File: src/rtl/control_sequencer_if.sv
// Control sequencer bus: table write port, sequence launch/abort controls and the
// registered pattern outputs. The optional pause input exists only when
// CTRL_SEQ_PAUSE_EN is defined.
interface control_sequencer_if #(
  parameter int OUT_W   = 8,
  parameter int IDX_W   = 2,
  parameter int DWELL_W = 8
);
  logic               wr_en;
  logic [IDX_W-1:0]   wr_idx;
  logic [OUT_W-1:0]   wr_pattern;
  logic [DWELL_W-1:0] wr_dwell;
  logic [IDX_W-1:0]   last_idx;
  logic               loop_mode;
  logic               start;
  logic               stop;
`ifdef CTRL_SEQ_PAUSE_EN
  logic               pause;
`endif
  logic [OUT_W-1:0]   out;
  logic [IDX_W-1:0]   step;
  logic               busy;
  logic               done;

  // Driver side: owns the table writes and launch controls, observes the outputs.
  modport master (
`ifdef CTRL_SEQ_PAUSE_EN
    output pause,
`endif
    output wr_en, wr_idx, wr_pattern, wr_dwell, last_idx, loop_mode, start, stop,
    input  out, step, busy, done
  );

  // Sequencer side.
  modport slave (
`ifdef CTRL_SEQ_PAUSE_EN
    input  pause,
`endif
    input  wr_en, wr_idx, wr_pattern, wr_dwell, last_idx, loop_mode, start, stop,
    output out, step, busy, done
  );
endinterface

File: src/rtl/control_sequencer.sv
// Table-driven output pattern sequencer. Holds STEPS {pattern, dwell} entries and
// plays entries 0..last_idx, each for dwell+1 cycles, once or in a loop.
// Optional feature: define CTRL_SEQ_PAUSE_EN to add a pause input that freezes a
// running sequence; without it the sequencer behaves as if pause were held low.
module control_sequencer #(
  parameter int               OUT_W    = 8,
  parameter int               STEPS    = 4,
  parameter int               IDX_W    = 2,
  parameter int               DWELL_W  = 8,
  parameter logic [OUT_W-1:0] IDLE_PAT = '0
) (
  input logic               clk,
  input logic               rst_n,
  control_sequencer_if.slave bus
);

  typedef enum logic { S_IDLE = 1'b0, S_RUN = 1'b1 } state_t;

  state_t             state_q;
  logic [OUT_W-1:0]   out_q;
  logic [IDX_W-1:0]   step_q;
  logic               busy_q;
  logic               done_q;
  logic [DWELL_W-1:0] cnt_q;
  logic [IDX_W-1:0]   last_q;
  logic               loop_q;

  logic [OUT_W-1:0]   pat_q   [STEPS];
  logic [DWELL_W-1:0] dwell_q [STEPS];

  logic               pause_d;
  logic               wr_ok_d;
  logic [IDX_W-1:0]   last_d;
  logic [IDX_W-1:0]   next_idx_d;

  // Power-up table contents carried over from the fixed decoder it replaces.
  function automatic logic [OUT_W-1:0] reset_pat(input int k);
    case (k)
      0:       reset_pat = OUT_W'(8'h0B);
      1:       reset_pat = OUT_W'(8'h66);
      2:       reset_pat = OUT_W'(8'h14);
      3:       reset_pat = OUT_W'(8'h80);
      default: reset_pat = '0;
    endcase
  endfunction

`ifdef CTRL_SEQ_PAUSE_EN
  assign pause_d = bus.pause;
`else
  assign pause_d = 1'b0;
`endif

  // Out-of-range writes are dropped; out-of-range final steps clamp to the last entry.
  always_comb begin
    wr_ok_d    = bus.wr_en && (int'(bus.wr_idx) < STEPS);
    last_d     = (int'(bus.last_idx) >= STEPS) ? IDX_W'(STEPS - 1) : bus.last_idx;
    next_idx_d = (step_q == last_q) ? '0 : step_q + IDX_W'(1);
  end

  // Pattern/dwell table; a write lands on the next edge, so a same-cycle step entry sees the old entry.
  always_ff @(posedge clk or negedge rst_n) begin
    if (!rst_n) begin
      for (int k = 0; k < STEPS; k++) begin
        pat_q[k]   <= reset_pat(k);
        dwell_q[k] <= '0;
      end
    end else if (wr_ok_d) begin
      pat_q[bus.wr_idx]   <= bus.wr_pattern;
      dwell_q[bus.wr_idx] <= bus.wr_dwell;
    end
  end

  // Sequencer FSM with registered outputs; out and cnt load only on step entry.
  always_ff @(posedge clk or negedge rst_n) begin
    if (!rst_n) begin
      state_q <= S_IDLE;
      out_q   <= IDLE_PAT;
      step_q  <= '0;
      busy_q  <= 1'b0;
      done_q  <= 1'b0;
      cnt_q   <= '0;
      last_q  <= '0;
      loop_q  <= 1'b0;
    end else begin
      case (state_q)
        S_IDLE: begin
          done_q <= 1'b0;
          if (bus.start && !bus.stop) begin
            state_q <= S_RUN;
            step_q  <= '0;
            out_q   <= pat_q[0];
            cnt_q   <= dwell_q[0];
            busy_q  <= 1'b1;
            last_q  <= last_d;
            loop_q  <= bus.loop_mode;
          end
        end
        S_RUN: begin
          if (bus.stop) begin
            state_q <= S_IDLE;
            out_q   <= IDLE_PAT;
            step_q  <= '0;
            busy_q  <= 1'b0;
            done_q  <= 1'b0;
            cnt_q   <= '0;
          end else if (!pause_d) begin
            if (cnt_q != '0) begin
              cnt_q <= cnt_q - DWELL_W'(1);
            end else if ((step_q != last_q) || loop_q) begin
              step_q <= next_idx_d;
              out_q  <= pat_q[next_idx_d];
              cnt_q  <= dwell_q[next_idx_d];
            end else begin
              state_q <= S_IDLE;
              out_q   <= IDLE_PAT;
              step_q  <= '0;
              busy_q  <= 1'b0;
              done_q  <= 1'b1;
            end
          end
        end
        default: begin
          state_q <= S_IDLE;
          out_q   <= IDLE_PAT;
          busy_q  <= 1'b0;
          done_q  <= 1'b0;
        end
      endcase
    end
  end

  assign bus.out  = out_q;
  assign bus.step = step_q;
  assign bus.busy = busy_q;
  assign bus.done = done_q;

endmodule

File: src/flat_wrapper.sv
// flat-port wrapper written by rule: the top's interface ports become plain ports
module control_sequencer_flat 
#(
  parameter int               OUT_W    = 8,
  parameter int               STEPS    = 4,
  parameter int               IDX_W    = 2,
  parameter int               DWELL_W  = 8,
  parameter logic [OUT_W-1:0] IDLE_PAT = '0
)
  (clk, rst_n, bus_wr_en, bus_wr_idx, bus_wr_pattern, bus_wr_dwell, bus_last_idx, bus_loop_mode, bus_start, bus_stop, bus_out, bus_step, bus_busy, bus_done);
  control_sequencer_if #(.OUT_W(OUT_W), .IDX_W(IDX_W), .DWELL_W(DWELL_W)) bus_i ();
  input logic clk;
  input logic rst_n;
  input wire logic [$bits(bus_i.wr_en)-1:0] bus_wr_en;
  input wire logic [$bits(bus_i.wr_idx)-1:0] bus_wr_idx;
  input wire logic [$bits(bus_i.wr_pattern)-1:0] bus_wr_pattern;
  input wire logic [$bits(bus_i.wr_dwell)-1:0] bus_wr_dwell;
  input wire logic [$bits(bus_i.last_idx)-1:0] bus_last_idx;
  input wire logic [$bits(bus_i.loop_mode)-1:0] bus_loop_mode;
  input wire logic [$bits(bus_i.start)-1:0] bus_start;
  input wire logic [$bits(bus_i.stop)-1:0] bus_stop;
  output wire logic [$bits(bus_i.out)-1:0] bus_out;
  output wire logic [$bits(bus_i.step)-1:0] bus_step;
  output wire logic [$bits(bus_i.busy)-1:0] bus_busy;
  output wire logic [$bits(bus_i.done)-1:0] bus_done;
  assign bus_i.wr_en = bus_wr_en;
  assign bus_i.wr_idx = bus_wr_idx;
  assign bus_i.wr_pattern = bus_wr_pattern;
  assign bus_i.wr_dwell = bus_wr_dwell;
  assign bus_i.last_idx = bus_last_idx;
  assign bus_i.loop_mode = bus_loop_mode;
  assign bus_i.start = bus_start;
  assign bus_i.stop = bus_stop;
  assign bus_out = bus_i.out;
  assign bus_step = bus_i.step;
  assign bus_busy = bus_i.busy;
  assign bus_done = bus_i.done;
  control_sequencer #(.OUT_W(OUT_W), .STEPS(STEPS), .IDX_W(IDX_W), .DWELL_W(DWELL_W), .IDLE_PAT(IDLE_PAT)) u_core (.clk(clk), .rst_n(rst_n), .bus(bus_i));
endmodule
File: config.mk
export PLATFORM = ihp-sg13g2
export DESIGN_NAME = control_sequencer_flat
export DESIGN_NICKNAME = d
export VERILOG_FILES = /design/src/rtl/control_sequencer_if.sv /design/src/rtl/control_sequencer.sv /design/src/flat_wrapper.sv
export SDC_FILE = /design/constraint.sdc
export NUM_CORES = 1
export LEC_CHECK = 0
export BUFFER_PORTS_ARGS = -buffer_cell sg13g2_buf_1
export CORE_ASPECT_RATIO = 1.25
export CORE_MARGIN = 24
export CORE_UTILIZATION = 53
export DETAILED_ROUTE_END_ITERATION = 8
export GPL_ROUTABILITY_DRIVEN = 0
export PLACE_DENSITY = 0.73
export SLEW_MARGIN = 40
export SYNTH_ARGS = -nofsm -noshare
export SYNTH_HDL_FRONTEND = slang
export SYNTH_SLANG_ARGS = --single-unit
File: constraint.sdc
create_clock -name clk -period 3.2 [get_ports clk]
set_clock_uncertainty 0.05 [all_clocks]
set_input_delay 0.64 -clock clk [delete_from_list [all_inputs] [get_ports clk]]
set_output_delay 0.64 -clock clk [all_outputs]
set_load 0.005 [all_outputs]
=== Yosys cells after proc, flatten, opt, wreduce, memory -nomap -nowiden ===
Index checks and enable logic that the tools add are counted.

* Equality and inequality tests: 6
* Mux-type cells: 40
* Bitwise operators: 3
* Add/subtract/negate cells: 2
* Reduce and logical (&&, ||, !) cells: 10
* Magnitude comparators: 3

{| class="wikitable"
|+ Operators by type and width
! operator !! count
|-
| $mux 8 || 13
|-
| $bwmux 32 || 2
|-
| $bmux 8 s2 || 2
|-
| $pmux 8 s2 || 2
|-
| $demux 8 s2 || 1
|-
| $mux 1 || 11
|-
| $mux 2 || 5
|-
| $reduce_and 2->1 || 4
|-
| $reduce_bool 8->1 || 1
|-
| $sub 8x1->8 const B || 1
|-
| $ge 3x3->1 const B || 2
|-
| $ne 3x3->1 const B || 2
|-
| $not 2->3 || 2
|-
| $pmux 1 s2 || 3
|-
| $ne 4x4->1 const B || 1
|-
| $pmux 2 s2 || 1
|-
| $lt 3x1->1 const B || 1
|-
| $reduce_and 3->1 || 1
|-
| $add 2x1->2 const B || 1
|-
| $eq 2x2->1 || 1
|-
| $logic_and 1x1->1 || 2
|-
| $ne 2x1->1 const B || 1
|-
| $ne 2x2->1 || 1
|-
| $logic_not 1->1 || 1
|-
| other kinds (2) || 2
|}

* Input bits: 26
* Logic and storage cells: 80
* Bits in registers: 88
* Output and inout port bits: 12

=== Logic depth before layout (Yosys ltp) ===
Gate-level depths: netlist of run 1.

* Word-level depth: 10
* Mapped depth: 8
* Mapped depth without buffers: 5

=== Least setup slack after synthesis of run 1 ===
Ideal clock, no wire load.

* Path type: input-to-reg
* Start: in bus_wr_en
* End: reg u_core.pat_q[17] (netlist name)
* Setup slack: 1.655 ns
* Setup time: 0.122 ns
* Path buffers: 2
* Stages on the path: 5
* Required time: 3.028 ns
* Arrival time: 1.373 ns
* Path through: inv_1 nor3_1 buf_1 buf_1 mux2_1

{| class="wikitable"
|+ RTL lines
! item !! line !! source
|-
| start, declared || flat_wrapper.sv:14 || <nowiki>input wire logic [$bits(bus_i.wr_en)-1:0] bus_wr_en;</nowiki>
|-
| end signal, assigned by index || control_sequencer.sv:64 || <nowiki>pat_q[k] <= reset_pat(k);</nowiki>
|-
| end signal, assigned by index || control_sequencer.sv:68 || <nowiki>pat_q[bus.wr_idx] <= bus.wr_pattern;</nowiki>
|-
| end, declared || control_sequencer.sv:28 || <nowiki>logic [OUT_W-1:0] pat_q [STEPS];</nowiki>
|}

=== Final worst setup path of run 1 ===
* Start: in bus_stop
* End: reg u_core.out_q[6] (netlist: u_core.bus.out[6])

* Longest elaborated chain between the ends: 4
* Elaborated cells on any way between the ends: 7
* Those cells by class: eq/ne (2); mux (2); reduce/logical (3)

{| class="wikitable"
|+ Ends and longest elaborated chain
! item !! line !! source
|-
| start, declared || flat_wrapper.sv:21 || <nowiki>input wire logic [$bits(bus_i.stop)-1:0] bus_stop;</nowiki>
|-
| $logic_not 1->1 || control_sequencer.sv:88 || <nowiki>if (bus.start && !bus.stop) begin</nowiki>
|-
| $logic_and 1x1->1 || control_sequencer.sv:88 ||
|-
| $ne 2x1->1 (no line) || -- ||
|-
| $reduce_and 2->1 (no line) || -- ||
|-
| end signal, assigned || control_sequencer.sv:91 || <nowiki>out_q <= pat_q[0];</nowiki>
|-
| end signal, assigned || control_sequencer.sv:111 || <nowiki>out_q <= pat_q[next_idx_d];</nowiki>
|-
| end, declared || control_sequencer.sv:20 || <nowiki>logic [OUT_W-1:0] out_q;</nowiki>
|}

Parallel ways exist; a longest one is shown, timed or not.
A chain may end at the register's enable or synchronous reset.

==> results of run 1 <==
[through the flow]
| stage | power [mW] | hold WS [ns] | setup slack [ns] | util | instances |
|---|---|---|---|---|---|
| after floorplan | 2.168 | 0.2125 | 1.655 | - | 404 |
| final | 2.948 | 0.2345 | 1.392 | 0.5976 | 476 |
| after detailed placement | 2.303 | 0.2294 | 1.108 | 0.5674 | 451 |
| after CTS | 2.964 | 0.2398 | 1.454 | 0.5976 | 476 |
| after global routing | 3.074 | 0.2489 | 1.321 | 0.5976 | 476 |
| after global placement | 2.289 | 0.2230 | 1.213 | 0.5674 | 451 |
[layout make-up]
cell class	instances	area share
Multi-Input combinational cell	262	0.3692
Clock inverter	8	0.005055
Sequential cell	88	0.5004
Clock buffer	17	0.04549
Timing Repair Buffer	75	0.06340
Inverter	26	0.01643
[cells by family after synthesis]
| group | Yosys count | share of synthesized area |
|---|---|---|
| flops | 88 | 0.5452 |
| xor+xnor | 4 | 0.007343 |
| mux | 65 | 0.1542 |
| compound gates | 97 | 0.1264 |
| buf+inv | 54 | 0.05255 |
| simple gates | 96 | 0.1143 |
[registers in the layout (all words and copies together) (netlist names)]
| name | count |
|---|---|
| u_core.loop_q | 1 |
| u_core.bus.out | 8 |
| u_core.bus.step | 2 |
| u_core.state_q | 1 |
| u_core.dwell_q | 32 |
| u_core.pat_q | 32 |
| u_core.cnt_q | 8 |
| u_core.bus.done | 1 |
| u_core.last_q | 2 |
| u_core.bus.busy | 1 |
[where the power goes]
group / total (mW) / switching [mW] / internal (mW)
Sequential: 1.86 / 0.101 / 1.76
Clock: 0.657 / 0.273 / 0.384
Combinational: 0.433 / 0.221 / 0.212
[tightest hold or removal path: stages (launching register included)]
cell and delay [ns]:
dfrbpq_1 0.18, a21oi_1 0.05, nor2_1 0.03
[per-layer routing]
metal	vias to the layer above	track usage	part of all wire
Metal5	-	0	0
Metal4	0	0	0.026
Metal3	76	0.1112	0.47
Metal2	1482	0.1624	0.50
Metal1	1644	-	-
[worst max-delay path by stage]
stage | startpoint | to | cells after the start
after floorplan | bus_wr_en | u_core.pat_q[17]$_DFFE_PN1P_ | 5
after global placement | bus_wr_en | u_core.pat_q[29]$_DFFE_PN0P_ | 5
after detailed placement | bus_stop | u_core.bus.out[0]$_DFFE_PN0P_ | 8
after CTS | bus_stop | u_core.bus.out[6]$_DFFE_PN0P_ | 8
after global routing | bus_stop | u_core.bus.out[6]$_DFFE_PN0P_ | 8
final | bus_stop | u_core.bus.out[6]$_DFFE_PN0P_ | 8
[Yosys cell counts, types with 3 or more instances]
cell      instances  area, sq um
buf_2            10        90.72
nand4_1           4        43.55
nor3_1            9        81.65
o21ai_1          27        244.9
a21o_1           10        127.0
and2_1            3        27.22
buf_1            12        87.09
nand2_1          19        137.9
nor2b_1           7        63.50
a21oi_1          34        308.4
buf_4             5        72.58
mux2_1           63         1143
inv_1            26        141.5
or4_1             7        101.6
dfrbpq_1         88         4311
or3_1             3        38.10
nand2b_1         10        90.72
a22oi_1          16        173.6
a221oi_1          8        116.1
nor2_1           23        166.9
==> reports/results.tsv, run 1 <==
metric	value	unit
Critical Path AT	1.95	ns
initial DRC count	167	
share of layout cells above drive strength 1	0.05252	
DR pass1 iterations	4	
Root Driver	buf_4	
Die H	184.6	um
Crit. End Element	flop	
CP cell instances	buf_1, nand2b_1, buf_1, o21ai_1, buf_1, buf_1, a21oi_1, a22oi_1	
Longest Clk Path Bufs	2	
Ys Warns	1	
cell area after synthesis	0.007907	sq mm
final instance area	0.008615	sq mm
PostCTS Resize Cnt	0	
fin crit share	0.5650	
Ant. Diodes	0	
worst-margin pin slew	0.7095	ns
register bit total from synthesis	88	
critical path's top delay family	buffers and inverters	
gr ovfl total	0	
syn nets	430	
final hold vios	0	
number of max-cap violations	0	
clock sink total	88	
sequential cell area	0.004311	sq mm
synthesis-to-finish area growth	8.949	%
ys flop type	dfrbpq_1	
cts bufs inserted	17	
row count	35	
routed length per instance	28.52	um
Max stage delay on crit path	0.28	ns
crit path max-delay cell type	o21ai_1	
worst skew pair latency	0.33	ns
Routed Antenna Nets	0	
first-pass GRT wire length	22200	um
sequential area share after synthesis	0.5452	
Peak supply drop	0.003280	V
antenna violations before repair	0	
Pleak	412.4	nW
most frequent cells in the layout	dfrbpq_1, buf_1, mux2_1, a21oi_1, inv_1	
Metal3 routed WL	6380	um
routed length on Metal4	350	um
I/O pin cnt	38	
routed length on Metal2	6846	um
RSZ-0062 raised after global routing	false	
Crit Path Class	input pin to flop	
commonest non-fill, non-tap cell in the layout	dfrbpq_1	
worst hold path stage count	2	
Vias	3202	
Period minus WS final	1.808	ns
Startpoint Class	input pin	
max-fanout violation count	1	
Tapcells	0	
All-Layer GR Usage	0.06712	
reg2reg end	u_core.bus.out[6]$_DFFE_PN0P_	
WHS Endpoint	u_core.bus.done$_DFFE_PN0P_	
port bufs	37	
outcome	finished with violations	
Worst Path Max Fanout	8	
WP buf/inv	4	
CP dominant cell by count	buf_1	
violated checks	max-fanout violations	
# setup viols final	0	
mean area per synthesized cell	19.57	sq um
Die ar.	0.02902	sq mm
CTS tree	done	
number of cells on the worst reg-to-reg path	7	
reg2reg setup slack	1.49	ns
Pwr Density	342.2	mW/mm^2
vias per cell	6.727	
Final nets	496	
area of the core	0.01442	sq mm
Netlist cell types	34	
DP HPWL	10620	um
setup TNS	0	ns
# hold bufs at CTS	0	
DP Area	0.008179	sq mm
reg2reg start	u_core.cnt_q[0]$_DFFE_PN0P_	
post-CTS setup repair buffer count	0	
Hold/Removal Path Class	flop to flop	
relative slew slack	0.7170	
Post-Syn Instances	404	
DIE WIDTH	157.3	um
CP required	3.35	ns
detailed-route DRC error count	0	
Hold Path Origin	u_core.bus.done$_DFFE_PN0P_	
vias in the first global route	3461	
FMAX	553.1	MHz
Post-Route WL	13580	um
Final Slew Violations	0	
Clock transition at path regs	0.03	ns
fillers	730	
H-tree levels	4	
Initial Util	0.5485	
largest net degree at the start of global routing	17	
multi-input logic area	0.003181	sq mm
(Power assumes the default switching activity.)
==> inputs of run 2 (changes only) <==
Settings changed: ABC_AREA set to 1, PLACE_DENSITY 0.73 to 0.76.
Clock period 3.2 ns to 1.5 ns, I/O delays scaled along.
==> reports/results.tsv, run 2 <==
metric	value	unit
Flop pwr share	0.501	
Initial Util	0.5538	
Post-Syn Instances	535	
Crit. End Element	flop	
DP HPWL	11930	um
# hold bufs at CTS	0	
violated checks	max-fanout violations	
sequential cell area	0.004315	sq mm
number of max-cap violations	0	
mean area per synthesized cell	15.12	sq um
multi-input logic area	0.003190	sq mm
Startpoint Class	flop	
FMAX	697.6	MHz
P_int	5.852	mW
Critical Path AT	1.61	ns
worst-margin pin slew	0.2805	ns
ys flop type	dfrbpq_1	
Post-Route WL	15590	um
WP buf/inv	5	
antenna violations before repair	0	
max-fanout violation count	1	
Root Driver	buf_4	
Core Util, Final	0.6299	
outcome	finished with violations	
commonest non-fill, non-tap cell in the layout	nand2_1	
Pwr Density	905.4	mW/mm^2
CTS tree	done	
row count	35	
port bufs	37	
DP Area	0.008575	sq mm
area of the core	0.01461	sq mm
syn nets	561	
Comb pwr share	0.327	
vias in the first global route	3801	
Final Total Pwr	8.330	mW
vias per cell	6.017	
first-pass GRT wire length	24490	um
final hold vios	0	
Hold/Removal Path Class	input pin to flop	
Ant. Diodes	0	
fin crit share	0.9557	
leading area contributor after synthesis	dfrbpq_1	
cts bufs inserted	17	
NetSw	2.478	mW
largest net degree at the start of global routing	17	
routed length per instance	23.98	um
setup TNS	0	ns
Max stage delay on crit path	0.19	ns
H-tree levels	4	
Commonest cells post-synth	nand2_1, dfrbpq_1, o21ai_1, nor2_1, inv_1	
Peak supply drop	0.01157	V
Netlist cell types	28	
most frequent cells in the layout	nand2_1, buf_1, dfrbpq_1, o21ai_1, inv_1	
I/O pin cnt	38	
worst skew pair latency	0.34	ns
DR pass1 iterations	4	
Die ar.	0.02950	sq mm
sequential area share after synthesis	0.5330	
final instance area	0.009201	sq mm
most instantiated library cell after synthesis	nand2_1	
Final Slew Violations	0	
gr ovfl total	0	
Tapcells	0	
synthesis-to-finish area growth	13.75	%
detailed-route DRC error count	0	
Longest Clk Path Bufs	2	
clock share of power	0.172	
CP dominant cell by count	buf_1	
cell area after synthesis	0.008089	sq mm
DIE WIDTH	158.5	um
critical path's top delay family	simple AND/OR/NAND/NOR gates	
Crit Path Class	flop to flop	
Ys Warns	1	
Area contributors post-synth	dfrbpq_1, nand2_1, o21ai_1, nor2_1, a21oi_1	
CP required	1.67	ns
CP cell instances	nor2_2, nand3_1, nor3_2, buf_1, buf_1, buf_1, buf_1, buf_1, nor2_1, o21ai_1, a21oi_1, nor2_1, nor2_1	
share of layout cells above drive strength 1	0.09231	
Final nets	670	
clock sink total	88	
Die H	186.1	um
top flop regs	u_core.dwell_q: 32 flops, u_core.pat_q: 32 flops	
relative slew slack	0.8881	
Worst Path Max Fanout	4	
All-Layer GR Usage	0.07232	
Sw Ratio	0.2974	
Vias	3911	
Pleak	390.0	nW
register bit total from synthesis	88	
initial DRC count	265	
Yosys top cell area share	0.5330	
Routed Antenna Nets	0	
crit path max-delay cell type	dfrbpq_2	
Period minus WS final	1.434	ns
fillers	750	
Clock transition at path regs	0.04	ns
# setup viols final	0	
==> run 2: cell count changes after synthesis, moves of 8 or more <==
cell | previous run | this run
a21o_1 | 10 | 2
a221oi_1 | 8 | 0
a22oi_1 | 16 | 0
inv_1 | 26 | 43
mux2_1 | 63 | 2
nand2_1 | 19 | 123
nand2b_1 | 10 | 22
nand3_1 | 2 | 28
nor2_1 | 23 | 49
o21ai_1 | 27 | 83
==> run 2: what timing repair did <==
action,CTS,global route
setup buffers,0,21
setup endpoints to repair,0,16
gates resized for setup,0,11
==> run 2: cell families (layout without fill, tap and decap cells) <==
kind of cell,count (synthesis),after routing,synth area share
multiplexers,3,3,0.006954
AO/OA/AOI/OAI,122,122,0.1391
buffers and inverters,75,190,0.07425
flip-flops,88,88,0.5330
XOR/XNOR,6,6,0.01077
AND/OR/NAND/NOR,241,241,0.2360
==> run 2: area by class of cell <==
type,count,share of cell area
clock buffer,17,0.04260
clock inverter,8,0.004733
multi-input combinational,372,0.3467
sequential,88,0.4689
inverter,45,0.02859
timing repair buffer,120,0.1085
==> run 2: worst paths after layout <==
check / slack, ns / to / from / cells past startpoint
setup reg to reg: 0.07 / u_core.cnt_q[6]$_DFFE_PN0P_ / u_core.cnt_q[0]$_DFFE_PN0P_ / 13
hold reg to reg: 0.24 / u_core.dwell_q[15]$_DFFE_PN0P_ / u_core.dwell_q[15]$_DFFE_PN0P_ / 2
hold / removal: 0.07 / u_core.pat_q[27]$_DFFE_PN1P_ / bus_wr_pattern[3] / 2
max in group asynchronous: 0.76 / u_core.dwell_q[26]$_DFFE_PN0P_ / rst_n / 3
min in group asynchronous: 0.23 / u_core.pat_q[5]$_DFFE_PN0P_ / rst_n / 1
setup / recovery: 0.07 / u_core.cnt_q[6]$_DFFE_PN0P_ / u_core.cnt_q[0]$_DFFE_PN0P_ / 13
==> run 2: through the flow <==
stage | setup WS (ns) | hold slack (ns) | std cells
2_1_floorplan | 0.2543 | 0.2157 | 535
3_3_place_gp | 0.1118 | 0.2270 | 606
3_5_place_dp | 0.03242 | 0.2289 | 606
4_1_cts | 0.05531 | 0.05442 | 631
5_1_grt | -0.04626 | 0.05433 | 650
6_report | 0.06647 | 0.06760 | 650
==> run 2: per-layer routing <==
layer	global-route usage	share of wire	wire length (um)
Metal5	0	0	0
Metal4	0.001555	0.068	1066
Metal3	0.1017	0.39	6146
Metal2	0.1992	0.54	8373
==> run 2: power groups by stage <==
stage,clock network (mW),registers [mW],logic (mW)
after floorplan,0,4.13,1.84
after global placement,0,4.19,2.47
after detailed placement,0,4.21,2.53
after CTS,1.45,4.18,2.55
after global routing,1.54,4.22,3.05
final,1.43,4.17,2.72
==> inputs of run 3 (changes only) <==
Settings changed: CORE_MARGIN 24 to unset, SETUP_SLACK_MARGIN set to 0.15.
==> reports/results.tsv, run 3 (same netlist as run 2, synthesis figures left out) <==
metric	value	unit
outcome	finished with violations	
violated checks	max-fanout violations	
area of the core	0.01496	sq mm
Vias	4107	
detailed-route DRC error count	0	
DIE WIDTH	145.5	um
Ant. Diodes	0	
number of cells on the worst reg-to-reg path	11	
FMAX	753.8	MHz
reg2reg setup slack	0.17	ns
final hold vios	0	
setup TNS	0	ns
All-Layer GR Usage	0.08683	
H-tree levels	4	
Crit Path Class	flop to flop	
number of max-cap violations	0	
largest net degree at the start of global routing	17	
NetSw	2.598	mW
Final Slew Violations	0	
DR pass1 iterations	4	
gr ovfl total	0	
Initial Util	0.5408	
CP cell instances	nor2_2, nand3_1, nor3_2, nand3_1, nand2_2, nand2_2, inv_8, buf_2, nand2_1, nor2_2, nor2_1	
# hold bufs at CTS	0	
vias in the first global route	3787	
vias per cell	6.185	
port bufs	37	
relative slew slack	0.8429	
row count	36	
Root Driver	buf_4	
reg2reg end	u_core.bus.out[1]$_DFFE_PN0P_	
worst-margin pin slew	0.3938	ns
Non-Filler Instances	664	
Comb pwr share	0.354	
Pleak	402.2	nW
commonest non-fill, non-tap cell in the layout	nand2_1	
P_int	6.074	mW
I/O pin cnt	38	
crit path max-delay cell type	dfrbpq_2	
clock share of power	0.165	
CP required	1.68	ns
worst hold path stage count	2	
top flop regs	u_core.dwell_q: 32 flops, u_core.pat_q: 32 flops	
Worst Path Max Fanout	8	
Worst Setup SP	u_core.cnt_q[1]$_DFFE_PN0P_	
Critical Path AT	1.50	ns
antenna violations before repair	0	
WHS Endpoint	u_core.pat_q[12]$_DFFE_PN1P_	
Post-Route WL	16110	um
Final nets	684	
initial DRC count	280	
WP buf/inv	2	
worst skew pair latency	0.34	ns
Hold/Removal Path Class	input pin to flop	
most frequent cells in the layout	nand2_1, buf_1, o21ai_1, dfrbpq_1, inv_1	
routed length per instance	24.27	um
Hold Path Origin	bus_wr_pattern[4]	
Routed Antenna Nets	0	
Startpoint Class	flop	
first-pass GRT wire length	24910	um
reg2reg start	u_core.cnt_q[1]$_DFFE_PN0P_	
Cells after DPL	608	
Die ar.	0.02519	sq mm
max-fanout violation count	1	
Crit. End Element	flop	
Max stage delay on crit path	0.19	ns
RSZ-0062 raised after global routing	true	
# setup viols final	0	
synthesis-to-finish area growth	16.02	%
critical path's top delay family	simple AND/OR/NAND/NOR gates	
DP HPWL	11890	um
Longest Clk Path Bufs	2	
Clock transition at path regs	0.03	ns
share of layout cells above drive strength 1	0.1130	
Flop pwr share	0.481	
fin crit share	0.8844	
Pwr Density	924.1	mW/mm^2
Sw Ratio	0.2996	
Die H	173.1	um
Peak supply drop	0.01091	V
Tapcells	0	
cts bufs inserted	17	
CTS tree	done	
Period minus WS final	1.327	ns
clock sink total	88	
run 3: power by group through the flow:
stage	combinational [mW]	sequential (mW)	clock [mW]
6_report	3.07	4.18	1.43
5_1_grt	3.37	4.22	1.53
4_1_cts	2.52	4.17	1.45
3_5_place_dp	2.48	4.20	0
3_3_place_gp	2.42	4.19	0
2_1_floorplan	1.84	4.13	0
run 3: layer usage:
metal,part of all wire,wire length [um],global-route usage,vias to the layer above
Metal5,0,0,0,-
Metal4,0.054,877,0.001635,0
Metal3,0.38,6107,0.1162,145
Metal2,0.57,9127,0.2459,1908
Metal1,-,-,-,2054
run 3: metrics by stage:
| stage | setup WS [ns] | hold WS (ns) | instance area, sq um | power (mW) | utilization |
|---|---|---|---|---|---|
| floorplan | 0.2543 | 0.2157 | 8089 | 5.965 | - |
| finish | 0.1734 | 0.07107 | 9384 | 8.672 | 0.6274 |
| global placement | 0.1044 | 0.2252 | 8566 | 6.605 | 0.5727 |
| global route | 0.1130 | 0.04921 | 9384 | 9.122 | 0.6274 |
| CTS | 0.1561 | 0.05610 | 9027 | 8.146 | 0.6035 |
| detailed placement | 0.09767 | 0.2308 | 8566 | 6.678 | 0.5727 |
run 3: area by class of cell:
cell class,instances,area (sq um)
clock buffers,17,391.9
clock inverters,8,43.55
fillers,787,5574
inverters,45,266.7
multi-input cells,372,3230
flip-flops and latches,88,4320
repair buffers,134,1132
run 3: how the worst max path moves through the flow:
stage | to | depth (start not counted)
6_report | u_core.bus.out[1]$_DFFE_PN0P_ | 11
2_1_floorplan | u_core.cnt_q[5]$_DFFE_PN0P_ | 11
5_1_grt | u_core.cnt_q[1]$_DFFE_PN0P_ | 10
4_1_cts | u_core.bus.out[6]$_DFFE_PN0P_ | 10
3_5_place_dp | u_core.cnt_q[2]$_DFFE_PN0P_ | 8
3_3_place_gp | u_core.cnt_q[3]$_DFFE_PN0P_ | 9
run 3: timing repair:
| item | CTS | global route |
|---|---|---|
| pin swaps | 4 | 11 |
| gates cloned | 0 | 0 |
| setup endpoints to repair | 15 | 19 |
| endpoints found under the hold margin | 0 | 0 |
| resized for setup | 1 | 32 |
| setup buffers | 3 | 28 |
